This design was run with a modified .lib file in place of the original IHP SG13G2 PDK's. Gate delays, capacitances and power were changed (see the excerpt below), so these are not the results of the original IHP SG13G2. The PDK's .lef, .gds and wire RC files are unchanged.

[config.mk]
export PLATFORM = ihp-sg13g2
export DESIGN_NAME = keypad_scan_flat
export DESIGN_NICKNAME = d
export VERILOG_FILES = /design/src/rtl/keypad_scan_if.sv /design/src/rtl/keypad_scan.sv /design/src/flat_wrapper.sv
export SDC_FILE = /design/constraint.sdc
export NUM_CORES = 1
export LEC_CHECK = 0
export BUFFER_PORTS_ARGS = -buffer_cell sg13g2_buf_1
export CAP_MARGIN = 20
export CORE_ASPECT_RATIO = 0.7
export CORE_MARGIN = 25
export CORE_UTILIZATION = 55
export DETAILED_ROUTE_END_ITERATION = 6
export LIB_FILES = /design/modified/sg13g2_stdcell_typ_1p20V_25C.lib
export PLACE_DENSITY = 0.78
export SLEW_MARGIN = 20
export SYNTH_ARGS = -nofsm -noshare
export SYNTH_HDL_FRONTEND = slang
export SYNTH_SLANG_ARGS = --single-unit
[constraint.sdc]
create_clock -name clk_1k -period 1.46 [get_ports clk_1k]
set_input_delay 0.292 -clock clk_1k [delete_from_list [all_inputs] [get_ports clk_1k]]
set_output_delay 0.292 -clock clk_1k [all_outputs]
set_load 0.05 [all_outputs]
[src/rtl/keypad_scan_if.sv]
// Key-event handshake between the keypad scanner (master) and its consumer (slave).
// Carries the FIFO head, valid/ready pair, fill level and sticky overflow.
interface keypad_scan_if #(
    parameter int CODE_W = 4,
    parameter int CNT_W  = 3
);
    logic [CODE_W-1:0] key_code;
    logic              key_valid;
    logic              key_ready;
    logic [CNT_W-1:0]  fifo_cnt;
    logic              overflow;
    logic              ovf_clr;

    modport master (
        output key_code, key_valid, fifo_cnt, overflow,
        input  key_ready, ovf_clr
    );

    modport slave (
        input  key_code, key_valid, fifo_cnt, overflow,
        output key_ready, ovf_clr
    );
endinterface

[src/rtl/keypad_scan.sv]
// Matrix keypad scanner: column-walk scan, press/release debounce, optional
// auto-repeat, and a first-word-through key-event FIFO with sticky overflow.
module keypad_scan #(
    parameter int ROWS       = 4,
    parameter int COLS       = 4,
    parameter int DEBOUNCE   = 4,
    parameter int FIFO_DEPTH = 4,
    parameter int REPEAT_DLY = 0
) (
    input  logic            clk_1k,
    input  logic            rst,
    input  logic [ROWS-1:0] kbrow,
    input  logic            lock,
    output logic [COLS-1:0] kbcol,
    keypad_scan_if.master   ev
);
    localparam int CODE_W = $clog2(ROWS*COLS);
    localparam int CIW    = $clog2(COLS);
    localparam int PW     = $clog2(FIFO_DEPTH);
    // Press/release acceptance fires on the db_cnt value that completes DEBOUNCE stable samples,
    // counting the SCAN/HOLD sample that entered the debounce state.
    localparam logic [7:0]  DB_LAST  = 8'((DEBOUNCE >= 2) ? DEBOUNCE - 2 : 0);
    localparam logic [15:0] REP_LAST = 16'((REPEAT_DLY > 0) ? REPEAT_DLY - 1 : 0);
    localparam logic [PW:0] DEPTH_C  = (PW+1)'(FIFO_DEPTH);

    typedef enum logic [2:0] {IDLE, SCAN, PRESS_DB, HOLD, REL_DB} state_t;

    state_t            state, state_n;
    logic [CIW-1:0]    col_idx, col_idx_n;
    logic [COLS-1:0]   kbcol_n;
    logic [7:0]        db_cnt, db_cnt_n;
    logic [15:0]       rep_cnt, rep_cnt_n;
    logic [ROWS-1:0]   cap_pat, cap_pat_n;
    logic [CODE_W-1:0] cap_code, cap_code_n;
    logic              push;

    int                low_cnt;
    logic [CODE_W-1:0] scan_code;

    always_comb begin
        low_cnt   = 0;
        scan_code = '0;
        for (int r = 0; r < ROWS; r++) begin
            if (!kbrow[r]) begin
                low_cnt   = low_cnt + 1;
                scan_code = CODE_W'(r*COLS + int'(col_idx));
            end
        end
    end

    always_comb begin
        state_n    = state;
        col_idx_n  = col_idx;
        kbcol_n    = kbcol;
        db_cnt_n   = db_cnt;
        rep_cnt_n  = rep_cnt;
        cap_pat_n  = cap_pat;
        cap_code_n = cap_code;
        push       = 1'b0;
        if (lock) begin
            state_n   = IDLE;
            kbcol_n   = '0;
            col_idx_n = '0;
            db_cnt_n  = '0;
            rep_cnt_n = '0;
        end else begin
            case (state)
                IDLE: begin
                    kbcol_n = '0;
                    // A key still held from before keeps us here until it is released.
                    if (&kbrow) begin
                        state_n   = SCAN;
                        col_idx_n = '0;
                        kbcol_n   = {{(COLS-1){1'b1}}, 1'b0};
                    end
                end
                SCAN: begin
                    if (low_cnt == 1) begin
                        state_n    = PRESS_DB;
                        cap_pat_n  = kbrow;
                        cap_code_n = scan_code;
                        db_cnt_n   = '0;
                    end else if (low_cnt == 0 && col_idx != CIW'(COLS-1)) begin
                        col_idx_n = col_idx + 1'b1;
                        kbcol_n   = ~(COLS'(1) << col_idx_n);
                    end else begin
                        state_n = IDLE;
                        kbcol_n = '0;
                    end
                end
                PRESS_DB: begin
                    if (kbrow == cap_pat) begin
                        db_cnt_n = db_cnt + 1'b1;
                        if (db_cnt == DB_LAST) begin
                            push      = 1'b1;
                            state_n   = HOLD;
                            rep_cnt_n = '0;
                        end
                    end else begin
                        state_n = IDLE;
                        kbcol_n = '0;
                    end
                end
                HOLD: begin
                    if (&kbrow) begin
                        state_n  = REL_DB;
                        db_cnt_n = '0;
                    end else if (REPEAT_DLY > 0) begin
                        if (rep_cnt == REP_LAST) begin
                            push      = 1'b1;
                            rep_cnt_n = '0;
                        end else begin
                            rep_cnt_n = rep_cnt + 1'b1;
                        end
                    end
                end
                REL_DB: begin
                    if (!(&kbrow)) begin
                        state_n = HOLD;
                    end else if (db_cnt == DB_LAST) begin
                        state_n = IDLE;
                        kbcol_n = '0;
                    end else begin
                        db_cnt_n = db_cnt + 1'b1;
                    end
                end
                default: begin
                    state_n = IDLE;
                    kbcol_n = '0;
                end
            endcase
        end
    end

    always_ff @(posedge clk_1k or posedge rst) begin
        if (rst) begin
            state    <= IDLE;
            col_idx  <= '0;
            kbcol    <= '0;
            db_cnt   <= '0;
            rep_cnt  <= '0;
            cap_pat  <= '1;
            cap_code <= '0;
        end else begin
            state    <= state_n;
            col_idx  <= col_idx_n;
            kbcol    <= kbcol_n;
            db_cnt   <= db_cnt_n;
            rep_cnt  <= rep_cnt_n;
            cap_pat  <= cap_pat_n;
            cap_code <= cap_code_n;
        end
    end

    logic [CODE_W-1:0] mem [FIFO_DEPTH];
    logic [PW-1:0]     wr_ptr, rd_ptr;
    logic [PW:0]       cnt;
    logic              valid, full, pop, wr_en, drop, ovf;

    assign valid = (cnt != '0);
    assign full  = (cnt == DEPTH_C);
    assign pop   = valid & ev.key_ready;
    // A simultaneous pop frees the slot, so a push on a full FIFO still lands.
    assign wr_en = push & (~full | pop);
    assign drop  = push & full & ~pop;

    always_ff @(posedge clk_1k) begin
        if (wr_en) mem[wr_ptr] <= cap_code;
    end

    always_ff @(posedge clk_1k or posedge rst) begin
        if (rst) begin
            wr_ptr <= '0;
            rd_ptr <= '0;
            cnt    <= '0;
            ovf    <= 1'b0;
        end else begin
            if (wr_en) wr_ptr <= wr_ptr + 1'b1;
            if (pop)   rd_ptr <= rd_ptr + 1'b1;
            case ({wr_en, pop})
                2'b10:   cnt <= cnt + 1'b1;
                2'b01:   cnt <= cnt - 1'b1;
                default: cnt <= cnt;
            endcase
            ovf <= drop | (ovf & ~ev.ovf_clr);
        end
    end

    assign ev.key_valid = valid;
    assign ev.key_code  = valid ? mem[rd_ptr] : '0;
    assign ev.fifo_cnt  = cnt;
    assign ev.overflow  = ovf;
endmodule
[src/flat_wrapper.sv]
// flat-port wrapper written by rule: the top's interface ports become plain ports
module keypad_scan_flat 
#(
    parameter int ROWS       = 4,
    parameter int COLS       = 4,
    parameter int DEBOUNCE   = 4,
    parameter int FIFO_DEPTH = 4,
    parameter int REPEAT_DLY = 0
)
  (clk_1k, rst, kbrow, lock, kbcol, ev_key_code, ev_key_valid, ev_fifo_cnt, ev_overflow, ev_key_ready, ev_ovf_clr);
  keypad_scan_if ev_i ();
  input  logic clk_1k;
  input  logic rst;
  input  logic [ROWS-1:0] kbrow;
  input  logic lock;
  output logic [COLS-1:0] kbcol;
  output wire logic [$bits(ev_i.key_code)-1:0] ev_key_code;
  output wire logic [$bits(ev_i.key_valid)-1:0] ev_key_valid;
  output wire logic [$bits(ev_i.fifo_cnt)-1:0] ev_fifo_cnt;
  output wire logic [$bits(ev_i.overflow)-1:0] ev_overflow;
  input wire logic [$bits(ev_i.key_ready)-1:0] ev_key_ready;
  input wire logic [$bits(ev_i.ovf_clr)-1:0] ev_ovf_clr;
  assign ev_key_code = ev_i.key_code;
  assign ev_key_valid = ev_i.key_valid;
  assign ev_fifo_cnt = ev_i.fifo_cnt;
  assign ev_overflow = ev_i.overflow;
  assign ev_i.key_ready = ev_key_ready;
  assign ev_i.ovf_clr = ev_ovf_clr;
  keypad_scan #(.ROWS(ROWS), .COLS(COLS), .DEBOUNCE(DEBOUNCE), .FIFO_DEPTH(FIFO_DEPTH), .REPEAT_DLY(REPEAT_DLY)) u_core (.clk_1k(clk_1k), .rst(rst), .kbrow(kbrow), .lock(lock), .kbcol(kbcol), .ev(ev_i));
endmodule
[ihp-sg13g2_excerpts/config.mk]
# Excerpt of ihp-sg13g2/config.mk
# A value set with ?= is a default, which the design's own settings replace.
export DONT_USE_CELLS += \
sg13g2_lgcp_1 \
sg13g2_sighold \
sg13g2_slgcp_1 \
sg13g2_dfrbp_2
export IO_PLACER_V ?= Metal2
export IO_PLACER_H ?= Metal3
export CORE_MARGIN ?= 17.5
export PLACE_DENSITY ?= 0.65
export MIN_ROUTING_LAYER    ?= Metal2
export MAX_ROUTING_LAYER    ?= Metal5
[ihp-sg13g2_excerpts/tech.lef]
# Excerpt of ihp-sg13g2/lef/sg13g2_tech.lef
LAYER Metal2
  TYPE ROUTING ;
  DIRECTION VERTICAL ;
  PITCH 0.48 ;
  WIDTH 0.20 ;
END Metal2
LAYER Metal3
  TYPE ROUTING ;
  DIRECTION HORIZONTAL ;
  PITCH 0.42 ;
  WIDTH 0.20 ;
END Metal3
LAYER Metal4
  TYPE ROUTING ;
  DIRECTION VERTICAL ;
  PITCH 0.48 ;
  WIDTH 0.20 ;
END Metal4
LAYER Metal5
  TYPE ROUTING ;
  DIRECTION HORIZONTAL ;
  PITCH 0.42 ;
  WIDTH 0.20 ;
END Metal5
# Excerpt of ihp-sg13g2/lef/sg13g2_stdcell.lef
SITE CoreSite
  CLASS CORE ;
  SIZE 0.48 BY 3.78 ;
END CoreSite
[ihp-sg13g2_excerpts/setRC.tcl]
# Excerpt of ihp-sg13g2/setRC.tcl
# Resistance in kohm and capacitance in pF, per um of wire. Final timing uses extracted values instead.
set_layer_rc -layer Metal2 -resistance 2.53519E-03 -capacitance 1.69121E-04
set_layer_rc -layer Metal3 -resistance 1.54329E-03 -capacitance 1.82832E-04
set_layer_rc -layer Metal4 -resistance 6.31424E-04 -capacitance 1.66454E-04
set_layer_rc -layer Metal5 -resistance 6.84051E-04 -capacitance 8.57431E-05
set_wire_rc -signal -resistance 2.07259E-03 -capacitance 1.73072E-04
set_wire_rc -clock -resistance 2.48603E-03 -capacitance 1.44812E-04
[ihp-sg13g2_excerpts/modified/cells.lib]
/* modified .lib (not the original values) */
/* Excerpt of the modified library that the flow read. Cells: for some kinds of gate, the type with
   the most total area after synthesis of the first run. Some cells of the worst setup path after
   synthesis of the first run are included. Delay tables are given for some arcs of that path, cut
   to the rows and columns near its slews and loads. Of an arc's conditions, only those that set its
   delay on the path are kept. Further tables are examples, with their first few index points only.
   Other cells, attributes and tables are omitted. */
/* /design/modified/sg13g2_stdcell_typ_1p20V_25C.lib (modified) */
library (sg13g2_stdcell_typ_1p20V_25C) {
  delay_model : table_lookup;
  capacitive_load_unit (1,pf);
  leakage_power_unit : "1pW";
  time_unit : "1ns";
  voltage_unit : "1V";
  nom_voltage : 1.2;
  power_lut_template (POWER_7x7ds1) {
    variable_1 : input_transition_time;
    variable_2 : total_output_net_capacitance;
  }
  lu_table_template (TIMING_DELAY_7x7ds1) {
    variable_1 : input_net_transition;
    variable_2 : total_output_net_capacitance;
  }
  power_lut_template (passive_POWER_7x1ds1) {
    variable_1 : input_transition_time;
  }
  cell (sg13g2_a21o_1) {
    area : 12.7008;
    cell_leakage_power : 265.937;
    pin (X) {
      direction : "output";
      function : "((A1*A2)+B1)";
      max_capacitance : 0.3;
      timing () {
        related_pin : "A1";
        timing_sense : positive_unate;
        timing_type : combinational;
        cell_rise (TIMING_DELAY_7x7ds1) {
          index_1 ("0.0186, 0.0966");
          index_2 ("0.001, 0.0234, 0.039");
          values ( \
            "0.0638073, 0.119653, 0.154424", \
            "0.092148, 0.148093, 0.182846" \
          );
        }
      }
    }
    pin (A1) {
      direction : "input";
      capacitance : 0.00298934;
      rise_capacitance : 0.00298098;
      fall_capacitance : 0.00299771;
    }
    pin (A2) {
      direction : "input";
      capacitance : 0.00308807;
      rise_capacitance : 0.00313653;
      fall_capacitance : 0.00303961;
    }
    pin (B1) {
      direction : "input";
      capacitance : 0.00289479;
      rise_capacitance : 0.00296556;
      fall_capacitance : 0.00282404;
    }
  }
  cell (sg13g2_and2_1) {
    area : 9.072;
    cell_leakage_power : 255.955;
    pin (X) {
      direction : "output";
      function : "(A*B)";
      max_capacitance : 0.3;
      timing () {
        related_pin : "B";
        timing_sense : positive_unate;
        timing_type : combinational;
        cell_rise (TIMING_DELAY_7x7ds1) {
          index_1 ("0.0186, 0.0966");
          index_2 ("0.001, 0.0234");
          values ( \
            "0.0545656, 0.107574", \
            "0.0783721, 0.131989" \
          );
        }
      }
    }
    pin (A) {
      direction : "input";
      capacitance : 0.00241543;
      rise_capacitance : 0.00241715;
      fall_capacitance : 0.0024137;
    }
    pin (B) {
      direction : "input";
      capacitance : 0.00240931;
      rise_capacitance : 0.00246002;
      fall_capacitance : 0.0023586;
    }
  }
  cell (sg13g2_buf_8) {
    area : 23.5872;
    cell_leakage_power : 886.643;
    pin (X) {
      direction : "output";
      function : "A";
      max_capacitance : 2.4;
      timing () {
        related_pin : "A";
        timing_sense : positive_unate;
        timing_type : combinational;
        cell_rise (TIMING_DELAY_7x7ds1) {
          index_1 ("0.0186, 0.0966, 0.174");
          index_2 ("0.001, 0.1872");
          values ( \
            "0.0569878, 0.131285", \
            "0.0955521, 0.171049", \
            "0.120642, 0.198141" \
          );
        }
      }
    }
    pin (A) {
      direction : "input";
      capacitance : 0.0087371;
      rise_capacitance : 0.00888303;
      fall_capacitance : 0.00859117;
    }
  }
  cell (sg13g2_dfrbpq_1) {
    area : 48.9888;
    cell_leakage_power : 423.728;
    pin (Q) {
      direction : "output";
      function : "IQ";
      max_capacitance : 0.3;
      timing () {
        related_pin : "CLK";
        timing_sense : non_unate;
        timing_type : rising_edge;
        cell_rise (TIMING_DELAY_7x7ds1) {
          index_1 ("0.0186, 0.0966");
          index_2 ("0.001, 0.0234");
          values ( \
            "0.146933, 0.208263", \
            "0.18225, 0.24412" \
          );
        }
      }
    }
    pin (CLK) {
      direction : "input";
      capacitance : 0.00265889;
      rise_capacitance : 0.00285058;
      fall_capacitance : 0.00243526;
      internal_power () {
        rise_power (passive_POWER_7x1ds1) {
          index_1 ("0.0186, 0.0966");
          values ( \
            "0.0122619, 0.0118332" \
          );
        }
      }
    }
    pin (D) {
      direction : "input";
      capacitance : 0.00136284;
      rise_capacitance : 0.00135315;
      fall_capacitance : 0.00137253;
    }
    pin (RESET_B) {
      direction : "input";
      capacitance : 0.00488319;
      rise_capacitance : 0.00489273;
      fall_capacitance : 0.00487524;
    }
    ff (IQ,IQN) {
      clear : "RESET_B'";
      clocked_on : "CLK";
      next_state : "D";
    }
  }
  cell (sg13g2_inv_1) {
    area : 5.4432;
    cell_leakage_power : 110.886;
    pin (Y) {
      direction : "output";
      function : "!(A)";
      max_capacitance : 0.3;
      timing () {
        related_pin : "A";
        timing_sense : negative_unate;
        timing_type : combinational;
        cell_rise (TIMING_DELAY_7x7ds1) {
          index_1 ("0.0186, 0.0966");
          index_2 ("0.001, 0.0234, 0.039");
          values ( \
            "0.0150122, 0.0619747, 0.09354", \
            "0.0290784, 0.0929867, 0.12581" \
          );
        }
      }
    }
    pin (A) {
      direction : "input";
      capacitance : 0.00272408;
      rise_capacitance : 0.00277324;
      fall_capacitance : 0.00267492;
    }
  }
  cell (sg13g2_mux2_1) {
    area : 18.144;
    cell_leakage_power : 251.266;
    pin (X) {
      direction : "output";
      function : "(!S*A0)+(S*A1)";
      max_capacitance : 0.3;
      timing () {
        related_pin : "S";
        timing_sense : negative_unate;
        timing_type : combinational;
        when : "(A0 * !A1)";
        cell_rise (TIMING_DELAY_7x7ds1) {
          index_1 ("0.0966, 0.174, 0.3294");
          index_2 ("0.001, 0.0234");
          values ( \
            "0.102715, 0.150564", \
            "0.117005, 0.164836", \
            "0.137288, 0.185163" \
          );
        }
      }
      internal_power () {
        related_pin : "S";
        rise_power (POWER_7x7ds1) {
          index_1 ("0.0186, 0.0966");
          index_2 ("0.001, 0.0234, 0.039");
          values ( \
            "0.0115275, 0.0120109, 0.0120458", \
            "0.0114115, 0.0118703, 0.0119445" \
          );
        }
      }
    }
    pin (A0) {
      direction : "input";
      capacitance : 0.00230786;
      rise_capacitance : 0.0023431;
      fall_capacitance : 0.00227261;
    }
    pin (A1) {
      direction : "input";
      capacitance : 0.00239423;
      rise_capacitance : 0.00242933;
      fall_capacitance : 0.00235913;
    }
    pin (S) {
      direction : "input";
      capacitance : 0.00419176;
      rise_capacitance : 0.00423017;
      fall_capacitance : 0.00415334;
    }
  }
  cell (sg13g2_nand2_1) {
    area : 7.2576;
    cell_leakage_power : 103.994;
    pin (Y) {
      direction : "output";
      function : "!(A*B)";
      max_capacitance : 0.3;
    }
    pin (A) {
      direction : "input";
      capacitance : 0.00265506;
      rise_capacitance : 0.00269343;
      fall_capacitance : 0.00261668;
    }
    pin (B) {
      direction : "input";
      capacitance : 0.00273987;
      rise_capacitance : 0.00284835;
      fall_capacitance : 0.00263138;
    }
  }
  cell (sg13g2_nand4_1) {
    area : 10.8864;
    pin (Y) {
      direction : "output";
      function : "!(A*B*C*D)";
      max_capacitance : 0.3;
      timing () {
        related_pin : "D";
        timing_sense : negative_unate;
        timing_type : combinational;
        cell_fall (TIMING_DELAY_7x7ds1) {
          index_1 ("0.0186, 0.0966, 0.174");
          index_2 ("0.001, 0.0234");
          values ( \
            "0.072172, 0.226974", \
            "0.0946508, 0.252287", \
            "0.110055, 0.272689" \
          );
        }
      }
    }
    pin (A) {
      direction : "input";
      capacitance : 0.00264135;
      rise_capacitance : 0.00267027;
      fall_capacitance : 0.00261241;
    }
    pin (B) {
      direction : "input";
      capacitance : 0.00276951;
      rise_capacitance : 0.00285842;
      fall_capacitance : 0.00268059;
    }
    pin (C) {
      direction : "input";
      capacitance : 0.00278674;
      rise_capacitance : 0.00288735;
      fall_capacitance : 0.00268614;
    }
    pin (D) {
      direction : "input";
      capacitance : 0.00275939;
      rise_capacitance : 0.00287157;
      fall_capacitance : 0.00264723;
    }
  }
  cell (sg13g2_nor3_1) {
    area : 9.072;
    cell_leakage_power : 102.691;
    pin (Y) {
      direction : "output";
      function : "!(A+B+C)";
      max_capacitance : 0.3;
    }
    pin (A) {
      direction : "input";
      capacitance : 0.00328197;
      rise_capacitance : 0.00323744;
      fall_capacitance : 0.00332648;
    }
    pin (B) {
      direction : "input";
      capacitance : 0.00329426;
      rise_capacitance : 0.00328379;
      fall_capacitance : 0.00330475;
    }
    pin (C) {
      direction : "input";
      capacitance : 0.00315965;
      rise_capacitance : 0.00324404;
      fall_capacitance : 0.00307526;
    }
  }
  cell (sg13g2_nor3_2) {
    area : 16.3296;
    pin (Y) {
      direction : "output";
      function : "!(A+B+C)";
      max_capacitance : 0.6;
      timing () {
        related_pin : "C";
        timing_sense : negative_unate;
        timing_type : combinational;
        cell_rise (TIMING_DELAY_7x7ds1) {
          index_1 ("0.0966, 0.174, 0.3294");
          index_2 ("0.001, 0.0468");
          values ( \
            "0.0438023, 0.178189", \
            "0.0527884, 0.197472", \
            "0.0651344, 0.234869" \
          );
        }
      }
    }
    pin (A) {
      direction : "input";
      capacitance : 0.00627806;
      rise_capacitance : 0.00620636;
      fall_capacitance : 0.00634976;
    }
    pin (B) {
      direction : "input";
      capacitance : 0.00626946;
      rise_capacitance : 0.00626766;
      fall_capacitance : 0.00627125;
    }
    pin (C) {
      direction : "input";
      capacitance : 0.00607332;
      rise_capacitance : 0.00626003;
      fall_capacitance : 0.00588659;
    }
  }
  cell (sg13g2_o21ai_1) {
    area : 9.072;
    cell_leakage_power : 176.03;
    pin (Y) {
      direction : "output";
      function : "!((A1+A2)*B1)";
      max_capacitance : 0.3;
      timing () {
        related_pin : "A1";
        timing_sense : negative_unate;
        timing_type : combinational;
        cell_rise (TIMING_DELAY_7x7ds1) {
          index_1 ("0.0186, 0.0966, 0.174");
          index_2 ("0.001, 0.0234");
          values ( \
            "0.0421101, 0.140885", \
            "0.0600694, 0.1613", \
            "0.0717469, 0.178772" \
          );
        }
      }
      internal_power () {
        related_pin : "B1";
        rise_power (POWER_7x7ds1) {
          index_1 ("0.0186, 0.0966");
          index_2 ("0.001, 0.0234");
          values ( \
            "0.00248564, 0.00323941", \
            "0.00226054, 0.00289299" \
          );
        }
      }
    }
    pin (A1) {
      direction : "input";
      capacitance : 0.00407958;
      rise_capacitance : 0.00419166;
      fall_capacitance : 0.00396749;
    }
    pin (A2) {
      direction : "input";
      capacitance : 0.00404213;
      rise_capacitance : 0.00426832;
      fall_capacitance : 0.00381593;
    }
    pin (B1) {
      direction : "input";
      capacitance : 0.00388365;
      rise_capacitance : 0.00399254;
      fall_capacitance : 0.00377476;
    }
  }
  cell (sg13g2_or3_1) {
    area : 12.7008;
    cell_leakage_power : 140.211;
    pin (X) {
      direction : "output";
      function : "(A+B+C)";
      max_capacitance : 0.3;
      timing () {
        related_pin : "A";
        timing_sense : positive_unate;
        timing_type : combinational;
        cell_rise (TIMING_DELAY_7x7ds1) {
          index_1 ("0.0186, 0.0966, 0.174");
          index_2 ("0.001, 0.0234, 0.039");
          values ( \
            "0.0509996, 0.104436, 0.138967", \
            "0.0832992, 0.137047, 0.171546", \
            "0.105259, 0.159869, 0.194338" \
          );
        }
      }
    }
    pin (A) {
      direction : "input";
      capacitance : 0.00238669;
      rise_capacitance : 0.00239643;
      fall_capacitance : 0.00237697;
    }
    pin (B) {
      direction : "input";
      capacitance : 0.00232542;
      rise_capacitance : 0.00235923;
      fall_capacitance : 0.00229161;
    }
    pin (C) {
      direction : "input";
      capacitance : 0.00221083;
      rise_capacitance : 0.00229944;
      fall_capacitance : 0.00212224;
    }
  }
  cell (sg13g2_tiehi) {
    area : 7.2576;
    cell_leakage_power : 89.4218;
    pin (L_HI) {
      direction : "output";
      function : "1";
    }
  }
  cell (sg13g2_xor2_1) {
    area : 14.5152;
    cell_leakage_power : 295.707;
    pin (X) {
      direction : "output";
      function : "(A^B)";
      max_capacitance : 0.3;
      timing () {
        related_pin : "B";
        timing_sense : positive_unate;
        timing_type : combinational;
        when : "!A";
        cell_rise (TIMING_DELAY_7x7ds1) {
          index_1 ("0.0186, 0.0966");
          index_2 ("0.001, 0.0234");
          values ( \
            "0.0673729, 0.183012", \
            "0.0955584, 0.213152" \
          );
        }
      }
    }
    pin (A) {
      direction : "input";
      capacitance : 0.00689432;
      rise_capacitance : 0.00697638;
      fall_capacitance : 0.00681226;
    }
    pin (B) {
      direction : "input";
      capacitance : 0.00616273;
      rise_capacitance : 0.00626012;
      fall_capacitance : 0.00606534;
    }
  }
}
(results with the modified .lib)
### The excerpt's cells in the synthesized netlist of the first run

Instances and area
* dfrbpq_1: count 49, total area 2400.5 µm²
* mux2_1: count 24, total area 435.5 µm²
* o21ai_1: count 25, total area 226.8 µm²
* a21o_1: count 14, total area 177.8 µm²
* nand2_1: count 23, total area 166.9 µm²
* and2_1: count 13, total area 117.9 µm²
* xor2_1: count 8, total area 116.1 µm²
* nor3_1: count 11, total area 99.8 µm²
* buf_8: count 4, total area 94.3 µm²
* inv_1: count 12, total area 65.3 µm²
* nand4_1: count 3, total area 32.7 µm²
* or3_1: count 2, total area 25.4 µm²
* nor3_2: count 1, total area 16.3 µm²
* tiehi: count 1, total area 7.3 µm²
* types not in the excerpt (17): count 82, total area 918.0 µm²
* all cells: count 272, total area 4900.6 µm²

### Worst setup path after synthesis of the first run, arc by arc

No wires, ideal clock.

* path kind: input port to flip-flop
* input arrival: 0.2920 ns

Arcs
* buf_8: arc A to X, transitions rise to rise, input transition 0.0000 ns, fanout 9, load capacitance 0.0290 pF, arc delay 0.0589 ns, arrival at the output 0.3509 ns
* xor2_1: arc B to X, transitions rise to rise, input transition 0.0276 ns, fanout 1, load capacitance 0.0029 pF, arc delay 0.0803 ns, arrival at the output 0.4312 ns
* nand4_1: arc D to Y, transitions rise to fall, input transition 0.0486 ns, fanout 6, load capacitance 0.0207 pF, arc delay 0.2177 ns, arrival at the output 0.6490 ns
* nor3_2: arc C to Y, transitions fall to rise, input transition 0.2227 ns, fanout 2, load capacitance 0.0054 pF, arc delay 0.0712 ns, arrival at the output 0.7201 ns
* and2_1: arc B to X, transitions rise to rise, input transition 0.0629 ns, fanout 1, load capacitance 0.0089 pF, arc delay 0.0869 ns, arrival at the output 0.8070 ns
* buf_8: arc A to X, transitions rise to rise, input transition 0.0384 ns, fanout 6, load capacitance 0.0207 pF, arc delay 0.0747 ns, arrival at the output 0.8816 ns
* nand3_1: arc C to Y, transitions rise to fall, input transition 0.0253 ns, fanout 5, load capacitance 0.0193 pF, arc delay 0.1481 ns, arrival at the output 1.0298 ns
* mux2_1: arc S to X, transitions fall to rise, input transition 0.1587 ns, fanout 1, load capacitance 0.0014 pF, arc delay 0.1149 ns, arrival at the output 1.1447 ns

* arrival time: 1.1447 ns
* data required time: 1.3519 ns
* setup slack: 0.2072 ns

(results with the modified .lib)
==> results of run 1 <==
-- how the worst max path moves through the flow --
stage | startpoint | to | slack [ps] | cells after the start
finish | u_core.rd_ptr[0]$_DFFE_PP0P_ | ev_key_code[3] | 200 | 3
global route | u_core.db_cnt[2]$_DFFE_PP0P_ | u_core.mem[1][2]$_DFFE_PP_ | 120 | 7
CTS | u_core.rd_ptr[0]$_DFFE_PP0P_ | ev_key_code[3] | 170 | 3
detailed placement | kbrow[0] | u_core.kbcol[1]$_DFFE_PP0P_ | 60 | 8
global placement | kbrow[1] | u_core.kbcol[3]$_DFFE_PP0P_ | 80 | 8
floorplan | kbrow[2] | u_core.mem[1][0]$_DFFE_PP_ | 210 | 8
-- power breakdown --
part	internal [mW]	switching, mW
Combinational	0.332	0.235
Clock	0.240	0.300
Sequential	2.23	0.112
Total	2.81	0.647
-- per-layer routing --
metal   wire [um]  up-vias
Metal1          -     1095
Metal2       3620      926
Metal3       4070        4
Metal4         10        0
Metal5          0        -
-- flip-flops by register name, summed over array words and instances, names as in the netlist --
register,count
u_core.cap_code,4
u_core.cap_pat,4
u_core.col_idx,2
u_core.db_cnt,8
u_core.ev.fifo_cnt,3
u_core.ev.overflow,1
u_core.kbcol,4
u_core.mem,16
u_core.rd_ptr,2
u_core.state,3
u_core.wr_ptr,2
-- logic make-up after synthesis --
group           after synthesis  share of synthesized area
compound gates               56                      0.117
xor+xnor                     11                     0.0326
buf+inv                      28                     0.0526
flops                        49                      0.490
mux                          28                      0.120
other cells                   1                    0.00148
simple gates                 99                      0.187
-- placed cells by master (no fill, tap or decap), drive strengths merged --
cell and instances:
buf 56, dfrbpq 49, o21ai 25, mux2 24, nand2 23, inv 19, tiehi 16, a21o 14
a21oi 13, and2 13, nand2b 12, nor3 12, nand3 9, xor2 8, nor2 6, nor2b 5
nand3b 5, and3 4, mux4 4, nand4 3, xnor2 3, and4 2, nor4 2, a22oi 2
or3 2, a221oi 2, or2 1
-- metrics by stage --
| stage | cell area (um^2) | total power [mW] | util | setup WS (ps) |
|---|---|---|---|---|
| global route | 5330 | 3.59 | 0.628 | 115 |
| detailed placement | 5160 | 2.94 | 0.608 | 58.2 |
| CTS | 5330 | 3.47 | 0.628 | 170 |
| global placement | 5160 | 2.93 | 0.608 | 80.1 |
| floorplan | 5010 | 2.82 | - | 207 |
| finish | 5330 | 3.45 | 0.628 | 196 |
-- layout make-up --
| class | count | area (um^2) | area share |
|---|---|---|---|
| clock buffers | 9 | 131 | 0.0245 |
| inverters | 12 | 65.3 | 0.0123 |
| repair buffers | 47 | 345 | 0.0647 |
| multi-input cells | 194 | 2240 | 0.419 |
| flip-flops and latches | 49 | 2400 | 0.450 |
| tie cells | 16 | 116 | 0.0218 |
| clock inverters | 7 | 38.1 | 0.00715 |
==> Flow_metrics.wiki, run 1 <==
{| class="wikitable"
! Metric !! Value
|-
| Number of nets with antenna violations after routing || 0
|-
| Total Routing Usage GR || 0.0534
|-
| Highest clock rate || 791 MHz
|-
| Total global routing overflow || 0
|-
| Post-detail-place hpwl || 5970 um
|-
| Biggest area contributors in the synthesized netlist || sg13g2_dfrbpq_1 49%, sg13g2_mux2_1 8.9%, sg13g2_o21ai_1 4.6%
|-
| Worst R2R Start || u_core.db_cnt[2]$_DFFE_PP0P_
|-
| Kind of capture point of the worst setup path || output pin
|-
| Number of buffers created by CTS || 9
|-
| Kind of critical path || reg2out
|-
| Gate count of the mapped netlist || 272
|-
| Maximum number of pins on one net before global-route repair || 9
|-
| WL per Instance || 23.0 um
|-
| Leading area contributor after synthesis || sg13g2_dfrbpq_1
|-
| # nets final || 338
|-
| Core Box Area || 8490 um^2
|-
| Tap cell count || 0
|-
| Worst stage delay on the critical path || 300 ps
|-
| Required time of the critical path || 1170 ps
|-
| Width of the die || 163 um
|-
| Full die area || 21000 um^2
|-
| Sequential element share of the synthesized area || 0.490
|-
| Metal3 Use GR || 0.0986
|-
| RSZ-0062 raised after global routing || no
|-
| Number of pins exceeding their max-slew limit in the final report || 0
|-
| End of the worst register-to-register path || u_core.mem[1][2]$_DFFE_PP_
|-
| Number of sinks handled by clock tree synthesis || 49
|-
| Cell with the most instances after synthesis || sg13g2_dfrbpq_1
|-
| Unique masters post-synth || 31
|-
| Via count of the first global-routing pass || 2111
|-
| Number of hold-repair buffers added at the cts stage || 0
|-
| Worst Reg-to-Reg Cells || 7
|-
| Post-Synthesis Mean Instance Area || 18.0 um^2
|-
| Final clock skew || 9.85 ps
|-
| PostCTS Resize Cnt || 0
|-
| Signed area change from the synthesized netlist to the final layout || 8.77%
|-
| Clock tree from TritonCTS || built
|-
| Wire length of the first global-routing pass || 12800 um
|-
| Worst slew pin tran || 235 ps
|-
| Static power due to leakage || 309 nW
|-
| Worst R2R Setup Slack || 250 ps
|-
| Final routed wirelength across all metal layers || 7700 um
|-
| Clock latency on the worst-skew pair || 250 ps
|-
| Top delay family on crit path || flip-flops
|-
| Worst path slowest cell || sg13g2_dfrbpq_1
|-
| First drt pass iteration count || 4
|-
| Count of standard-cell rows || 20
|-
| Endpoint arrival time on the critical path || 970 ps
|-
| Final critical delay including setup and external delays || 1260 ps
|-
| Buffering stage count on the worst path with inverters included || 1
|-
| Worst-case clock buffer depth || 2
|-
| Most common library cells after synthesis || 49 x sg13g2_dfrbpq_1, 25 x sg13g2_o21ai_1, 24 x sg13g2_mux2_1
|-
| Number of hold-slack violations in the final timing report || 0
|-
| Number of port buffers || 21
|-
| Number of setup violations in the final report || 0
|-
| Count of boundary I/O pins || 22
|-
| Fill cell instance count of the final layout || 460
|-
| Clk root buf || sg13g2_buf_4
|-
| Busiest layer in global routing || Metal2
|-
| Metal2 capacity usage during global routing || 0.117
|-
| Min-Delay Path Depth || 2
|-
| Clock-pin slew reported for the worst setup and hold paths after clock tree synthesis || 50 ps
|-
| Area share of the largest cell type after synthesis || 0.490
|-
| Peak fanout along the critical path || 6
|-
| Count of inserted antenna diode cells || 0
|-
| Number of vias in the routed layout || 2025
|-
| Final Hold Slack || 171 ps
|-
| Maximum level of the CTS H-tree || 3
|-
| Areal power density over the cells || 648 nW/um^2
|-
| Antenna violations before repair || 0
|-
| Initial Util || 0.577
|-
| Worst ir drop on vdd || 6.20 mV
|-
| Chain of cells forming the critical path || mux4_1, and2_1, buf_1
|-
| Die Height || 129 um
|-
| Number of placed cells counting well taps || 318
|-
| Maximum Capacitance Violations || 0
|-
| Synthesis-stage register bit count || 49
|-
| Final setup TNS || 0 ps
|-
| Sink of the worst hold path || u_core.ev.overflow$_DFF_PP0_
|-
| Status || finished, final reports clean
|-
| Origin of the worst min-delay path || ev_ovf_clr
|-
| Fraction of final layout cells sized beyond drive strength 1 || 0.0389
|-
| Type of the tightest min-delay check || in2reg
|-
| Count of buffers added by post-CTS timing repair for setup || 0
|-
| Number of DRC violations after detailed routing || 0
|-
| Mapped cell area || 4900 um^2
|-
| Post-synth top flop || sg13g2_dfrbpq_1
|-
| Warning count from the yosys run || 1
|-
| Max-slew headroom at the worst pin || 0.906
|-
| Crit share post-route || 0.866
|-
| Metal4 track utilization from global routing || 0
|-
| Final Wtd Congestion || 0.503
|-
| Number of max-fanout violations in the final report || 0
|-
| Final std cells w/o fill || 334
|-
| Detailed Route Iter0 Violations || 103
|-
| CP Launch Type || register
|-
| Vias per std cell || 6.06
|}
Note: power is estimated with default switching activity, not from simulation.
==> run 2: changes to the inputs <==
--- a/config.mk
+++ b/config.mk
@@ -5,6 +5,7 @@
 export SDC_FILE = /design/constraint.sdc
 export NUM_CORES = 1
 export LEC_CHECK = 0
+export ABC_AREA = 1
 export BUFFER_PORTS_ARGS = -buffer_cell sg13g2_buf_1
 export CAP_MARGIN = 20
 export CORE_ASPECT_RATIO = 0.7
(results with the modified .lib)
==> run 2 against run 1 <==
Net effect: first-iteration DRC count decreased by 29%; fmax shrank 5.4%; final cell count up 36%; largest cell class unchanged.
==> Flow_metrics.wiki, run 2 <==
{| class="wikitable"
! Metric !! Value
|-
| Final Hold Slack || 217 ps
|-
| Initial Util || 0.589
|-
| Number of sinks handled by clock tree synthesis || 49
|-
| Clk root buf || sg13g2_buf_4
|-
| Kind of capture point of the worst setup path || output pin
|-
| Type of the tightest min-delay check || in2reg
|-
| Post-detail-place hpwl || 6570 um
|-
| PostCTS Resize Cnt || 0
|-
| Areal power density over the cells || 723 nW/um^2
|-
| Number of hold-slack violations in the final timing report || 0
|-
| Top delay family on crit path || buffers and inverters
|-
| Fraction of final layout cells sized beyond drive strength 1 || 0.0947
|-
| Worst path slowest cell || sg13g2_dfrbpq_1
|-
| Worst-case clock buffer depth || 2
|-
| Register with the highest flop count || u_core.mem
|-
| Final critical delay including setup and external delays || 1340 ps
|-
| Design Area, Final || 5570 um^2
|-
| Full die area || 21600 um^2
|-
| # nets final || 458
|-
| Final Total Pwr || 4.03 mW
|-
| Number of pins exceeding their max-slew limit in the final report || 0
|-
| Number of placed cells counting well taps || 438
|-
| Required time of the critical path || 1170 ps
|-
| Signed area change from the synthesized netlist to the final layout || 8.98%
|-
| Warning count from the yosys run || 1
|-
| Number of flip-flops in the largest register || 16
|-
| Post-synthesis share of cell area spent on and, or, nand and nor gates || 0.311
|-
| Chain of cells forming the critical path || buf_1, nand2_1, a22oi_1, nor2_1, buf_1
|-
| Endpoint arrival time on the critical path || 1040 ps
|-
| RSZ-0062 raised after global routing || no
|-
| Standard cell area after detailed placement || 5400 um^2
|-
| Clock-pin slew reported for the worst setup and hold paths after clock tree synthesis || 50 ps
|-
| Kind of critical path || reg2out
|-
| Most common cell after layout, fill and taps aside || sg13g2_nor2_1
|-
| Worst ir drop on vdd || 12.7 mV
|-
| Leading area contributor after synthesis || sg13g2_dfrbpq_1
|-
| Maximum number of pins on one net before global-route repair || 9
|-
| Width of the die || 165 um
|-
| Status || finished, final reports clean
|-
| Clock tree from TritonCTS || built
|-
| Mapped cell area || 5110 um^2
|-
| Routed wl Metal4 || 115 um
|-
| Final std cells w/o fill || 454
|-
| Via count of the first global-routing pass || 2466
|-
| Cell with the most instances after synthesis || sg13g2_nor2_1
|-
| Count of boundary I/O pins || 22
|-
| Highest clock rate || 748 MHz
|-
| Number of hold-repair buffers added at the cts stage || 0
|-
| Detailed-routed wire length on Metal3 || 4080 um
|-
| Post-Synthesis Mean Instance Area || 12.9 um^2
|-
| Most frequent cell on the critical path || sg13g2_buf_1
|-
| First drt pass iteration count || 4
|-
| Area share of the largest cell type after synthesis || 0.470
|-
| Final routed wirelength across all metal layers || 8180 um
|-
| Vias per std cell || 5.22
|-
| Maximum level of the CTS H-tree || 3
|-
| Biggest regs || u_core.mem x16, u_core.db_cnt x8
|-
| Number of DRC violations after detailed routing || 0
|-
| Xor and xnor fraction of the mapped netlist area || 0.00852
|-
| Crit share post-route || 0.915
|-
| Number of vias in the routed layout || 2370
|-
| Mux cell area share after synthesis || 0.00355
|-
| Peak fanout along the critical path || 8
|-
| Total Routing Usage GR || 0.0551
|-
| WL per Instance || 18.0 um
|-
| Total global routing overflow || 0
|-
| Number of nets with antenna violations after routing || 0
|-
| Wire length of the first global-routing pass || 13900 um
|-
| Number of max-fanout violations in the final report || 0
|-
| Core Box Area || 8670 um^2
|-
| Dominant combinational cell family by area after synthesis || simple AND/OR/NAND/NOR gates
|-
| Compound-cell area share of the yosys netlist || 0.0944
|-
| Antenna violations before repair || 0
|-
| Sequential element share of the synthesized area || 0.470
|-
| Final setup TNS || 0 ps
|-
| Final clock skew || 2.72 ps
|-
| Count of inserted antenna diode cells || 0
|-
| Setup slack of the critical path after layout || 124 ps
|-
| Gate count of the mapped netlist || 397
|-
| Biggest area contributors in the synthesized netlist || sg13g2_dfrbpq_1 47%, sg13g2_nor2_1 17%, sg13g2_inv_1 8.7%
|-
| Number of buffers created by CTS || 9
|-
| CP Launch Type || register
|-
| Synthesis-stage register bit count || 49
|-
| Post-synth top flop || sg13g2_dfrbpq_1
|-
| Maximum Capacitance Violations || 0
|-
| Count of buffers added by post-CTS timing repair for setup || 0
|-
| Clock latency on the worst-skew pair || 240 ps
|-
| Max-slew headroom at the worst pin || 0.896
|-
| Utilization after layout || 0.642
|-
| Worst slew pin tran || 260 ps
|-
| Static power due to leakage || 305 nW
|-
| Setup WS pre-CTS || 200 ps
|-
| Detailed Route Iter0 Violations || 73
|-
| Worst stage delay on the critical path || 250 ps
|-
| Die Height || 131 um
|-
| Commonest cells after routing, fill and taps aside || 118 x sg13g2_nor2_1, 89 x sg13g2_inv_1, 49 x sg13g2_dfrbpq_1
|-
| Count of standard-cell rows || 20
|-
| Tap cell count || 0
|-
| Final Wtd Congestion || 0.465
|-
| Most common library cells after synthesis || 118 x sg13g2_nor2_1, 82 x sg13g2_inv_1, 49 x sg13g2_dfrbpq_1
|-
| Wire length on Metal2 || 3980 um
|-
| Buffering stage count on the worst path with inverters included || 2
|-
| Number of port buffers || 21
|-
| Number of setup violations in the final report || 0
|-
| Unique masters post-synth || 26
|}
run 2: cell count changes in the layout (fill, tap and decap cells not counted), sizes merged, moves of 11 or more:
cell / before / now
a21o: 14 / 0
nor2: 6 / 121
and2: 13 / 0
nor2b: 5 / 16
buf: 56 / 38
mux2: 24 / 1
inv: 19 / 100
run 2: cell families after synthesis:
kind of cell           Yosys count
other                            1
multiplexers                     1
AND/OR/NAND/NOR                195
buffers and inverters           96
AO/OA/AOI/OAI                   52
flip-flops                      49
XOR/XNOR                         3
run 2: area by class of cell:
cell class	count	area, um^2
clock inverter	7	38.1
tie	16	116
clock buffer	9	131
timing repair buffer	29	221
sequential	49	2400
multi-input combinational	251	2130
inverter	93	530
fill	461	3100
run 2: worst register-to-register path, stage by stage (launching register included):
cell and delay (ps):
sg13g2_dfrbpq_1 220, sg13g2_inv_1 50, sg13g2_nor3_1 70, sg13g2_inv_1 30, sg13g2_nor2_1 50, sg13g2_inv_1 50
sg13g2_nor3_1 220, sg13g2_buf_2 190, sg13g2_nor2_1 30, sg13g2_nor3_1 70, sg13g2_inv_1 20
run 2: final timing paths:
check                           slack [ps]                           endpoint                         start  depth (start not counted)
worst max-delay path                   120                     ev_key_code[1]  u_core.rd_ptr[0]$_DFFE_PP0P_                          5
worst min-delay path                   220       u_core.ev.overflow$_DFF_PP0_                    ev_ovf_clr                          3
worst max register to register         360     u_core.cap_code[2]$_DFFE_PP0P_   u_core.state[0]$_DFFE_PP0P_                         10
worst min register to register         260        u_core.kbcol[1]$_DFFE_PP0P_   u_core.kbcol[1]$_DFFE_PP0P_                          2
max in group asynchronous              750      u_core.cap_pat[1]$_DFFE_PP1P_                           rst                          4
min in group asynchronous              330  u_core.ev.fifo_cnt[0]$_DFFE_PP0P_                           rst                          2
run 2: routing by layer:
metal / track usage / vias to the layer above / part of all wire
Metal1: - / 1324 / -
Metal2: 0.122 / 1020 / 0.49
Metal3: 0.100 / 26 / 0.50
Metal4: 0 / 0 / 0.014
Metal5: 0 / - / 0
run 2: power by group:
group	internal [mW]	total (mW)	switching, mW
clock	0.240	0.540	0.299
combinational	0.340	1.10	0.756
sequential	2.28	2.39	0.112
==> run 3: changes to the inputs <==
--- a/config.mk
+++ b/config.mk
@@ -6,14 +6,15 @@
 export NUM_CORES = 1
 export LEC_CHECK = 0
 export ABC_AREA = 1
-export BUFFER_PORTS_ARGS = -buffer_cell sg13g2_buf_1
 export CAP_MARGIN = 20
 export CORE_ASPECT_RATIO = 0.7
 export CORE_MARGIN = 25
 export CORE_UTILIZATION = 55
 export DETAILED_ROUTE_END_ITERATION = 6
+export DONT_BUFFER_PORTS = 1
 export LIB_FILES = /design/modified/sg13g2_stdcell_typ_1p20V_25C.lib
-export PLACE_DENSITY = 0.78
+export MAX_ROUTING_LAYER = Metal4
+export PLACE_DENSITY = 0.75
 export SLEW_MARGIN = 20
 export SYNTH_ARGS = -nofsm -noshare
 export SYNTH_HDL_FRONTEND = slang
(results with the modified .lib)
==> run 3 against run 2 <==
Net effect: setup slack better by 9.1 ps; cell area is 2.1% lower; hold slack worse by 120 ps; clock power is 1% higher; total power is 0.79% lower; combinational power is 5% lower; die area stayed put; critical path type unchanged; largest power group unchanged.
==> Flow_metrics.wiki, run 3 (synthesis gave the netlist of run 2 again) <==
{| class="wikitable"
! Metric !! Value
|-
| Sequential cell fraction of total power || 0.602
|-
| Origin of the worst min-delay path || kbrow[2]
|-
| Kind of critical path || reg2out
|-
| Final clock skew || 7.17 ps
|-
| Worst-case clock buffer depth || 2
|-
| Kind of capture point of the worst setup path || output pin
|-
| CP Launch Type || register
|-
| Detailed Route Iter0 Violations || 169
|-
| Number of pins exceeding their max-slew limit in the final report || 0
|-
| Number of vias in the routed layout || 2344
|-
| Clk root buf || sg13g2_buf_4
|-
| PostCTS Resize Cnt || 0
|-
| Count of inserted antenna diode cells || 0
|-
| Worst Reg-to-Reg Cells || 10
|-
| Count of boundary I/O pins || 22
|-
| Final routed wirelength across all metal layers || 8180 um
|-
| Relative contribution of the clock network to total power || 0.137
|-
| Number of max-fanout violations in the final report || 0
|-
| Count of buffers added by post-CTS timing repair for setup || 0
|-
| Number of DRC violations after detailed routing || 0
|-
| Clock-pin slew reported for the worst setup and hold paths after clock tree synthesis || 50 ps
|-
| Final std cells w/o fill || 439
|-
| Maximum number of pins on one net before global-route repair || 9
|-
| Die Height || 131 um
|-
| Number of hold-repair buffers added at the cts stage || 0
|-
| Clock latency on the worst-skew pair || 250 ps
|-
| Worst ir drop on vdd || 8.94 mV
|-
| Worst slew pin tran || 287 ps
|-
| Number of port buffers || 0
|-
| Total Routing Usage GR || 0.0744
|-
| Initial Util || 0.589
|-
| Worst R2R Start || u_core.state[0]$_DFFE_PP0P_
|-
| Maximum Capacitance Violations || 0
|-
| Multi-input combinational cell area || 2130 um^2
|-
| Required time of the critical path || 1170 ps
|-
| Min-Delay Path Depth || 1
|-
| Full die area || 21600 um^2
|-
| Footprint of the flip-flops and latches || 2400 um^2
|-
| WL per Instance || 18.6 um
|-
| Wire length of the first global-routing pass || 13500 um
|-
| Antenna violations before repair || 0
|-
| Status || finished, final reports clean
|-
| Number of buffers created by CTS || 9
|-
| Via count of the first global-routing pass || 2429
|-
| Maximum level of the CTS H-tree || 3
|-
| Number of flip-flops in the largest register || 16
|-
| Total internal power || 2.83 mW
|-
| Number of sinks handled by clock tree synthesis || 49
|-
| Max-slew headroom at the worst pin || 0.885
|-
| Final setup TNS || 0 ps
|-
| Crit share post-route || 0.909
|-
| RSZ-0062 raised after global routing || no
|-
| Width of the die || 165 um
|-
| Areal power density over the cells || 733 nW/um^2
|-
| Setup crit start || u_core.rd_ptr[0]$_DFFE_PP0P_
|-
| Fraction of final layout cells sized beyond drive strength 1 || 0.0888
|-
| Count of standard-cell rows || 20
|-
| Endpoint arrival time on the critical path || 1040 ps
|-
| Register with the highest flop count || u_core.mem
|-
| Portion of total power attributed to combinational logic || 0.261
|-
| Final Wtd Congestion || 0.605
|-
| Biggest regs || u_core.mem x16, u_core.db_cnt x8
|-
| Number of placed cells counting well taps || 423
|-
| Design Area, Final || 5450 um^2
|-
| Clock tree from TritonCTS || built
|-
| Standard cell area after detailed placement || 5280 um^2
|-
| Fill cell instance count of the final layout || 481
|-
| Sw Ratio || 0.292
|-
| Type of the tightest min-delay check || in2reg
|-
| Final critical delay including setup and external delays || 1330 ps
|-
| Most common cell after layout, fill and taps aside || sg13g2_nor2_1
|-
| Post-detail-place hpwl || 6330 um
|-
| Static power due to leakage || 308 nW
|-
| First drt pass iteration count || 4
|-
| Core Box Area || 8670 um^2
|-
| Total global routing overflow || 0
|-
| # nets final || 443
|-
| Vias per std cell || 5.34
|-
| Number of hold-slack violations in the final timing report || 0
|-
| Signed area change from the synthesized netlist to the final layout || 6.71%
|-
| Number of nets with antenna violations after routing || 0
|-
| Highest clock rate || 753 MHz
|-
| Peak fanout along the critical path || 8
|-
| Tap cell count || 0
|-
| NetSw || 1.17 mW
|-
| Commonest cells after routing, fill and taps aside || 118 x sg13g2_nor2_1, 89 x sg13g2_inv_1, 49 x sg13g2_dfrbpq_1
|-
| Number of setup violations in the final report || 0
|}
[run 3: cell count changes in the layout (fill, tap and decap cells not counted), sizes merged]
| cell | before | now |
|---|---|---|
| buf | 38 | 23 |
[run 3: power groups by stage]
| stage | Sequential (mW) | Clock (mW) | Combinational, mW |
|---|---|---|---|
| final | 2.41 | 0.547 | 1.04 |
| after global routing | 2.42 | 0.608 | 1.17 |
| after CTS | 2.41 | 0.563 | 1.04 |
| after detailed placement | 2.43 | 0 | 1.04 |
| after global placement | 2.43 | 0 | 1.02 |
| after floorplan | 2.46 | 0 | 0.805 |
[run 3: through the flow]
stage                     power [mW]   util  setup WS (ps)  hold WS (ps)
after global placement          3.46  0.609            317           257
after floorplan                 3.26      -            427           238
final                           4.00  0.629            133          98.9
after global routing            4.20  0.629           16.0          67.9
after CTS                       4.01  0.629            115          91.6
after detailed placement        3.47  0.609            314           263
[run 3: final timing paths]
kind                                                  end  slack [ps]
min in group asynchronous    u_core.db_cnt[4]$_DFFE_PP0P_         250
max                                        ev_key_code[0]         130
max in group asynchronous   u_core.col_idx[0]$_DFFE_PP0P_         830
min                         u_core.cap_pat[2]$_DFFE_PP1P_         100
min reg2reg                 u_core.cap_pat[0]$_DFFE_PP1P_         270
max reg2reg                u_core.cap_code[2]$_DFFE_PP0P_         270
[run 3: metal layers]
metal | GRT usage | vias up | wire [um]
Metal1 | - | 1296 | -
Metal2 | 0.116 | 1020 | 3970
Metal3 | 0.101 | 28 | 4130
Metal4 | 0 | 0 | 84
Metal5 | - | - | 0
[run 3: critical path: stages (launching register included)]
cell and delay [ps]:
sg13g2_dfrbpq_1 220, sg13g2_buf_1 180, sg13g2_nand2_1 70, sg13g2_o21ai_1 40, sg13g2_a22oi_1 60, sg13g2_nor2_1 230
[run 3: layout make-up]
class | count | share of cell area
timing repair buffer | 14 | 0.0193
inverter | 93 | 0.0972
clock inverter | 7 | 0.00699
multi-input combinational | 251 | 0.391
clock buffer | 9 | 0.0240
sequential | 49 | 0.440
tie | 16 | 0.0213
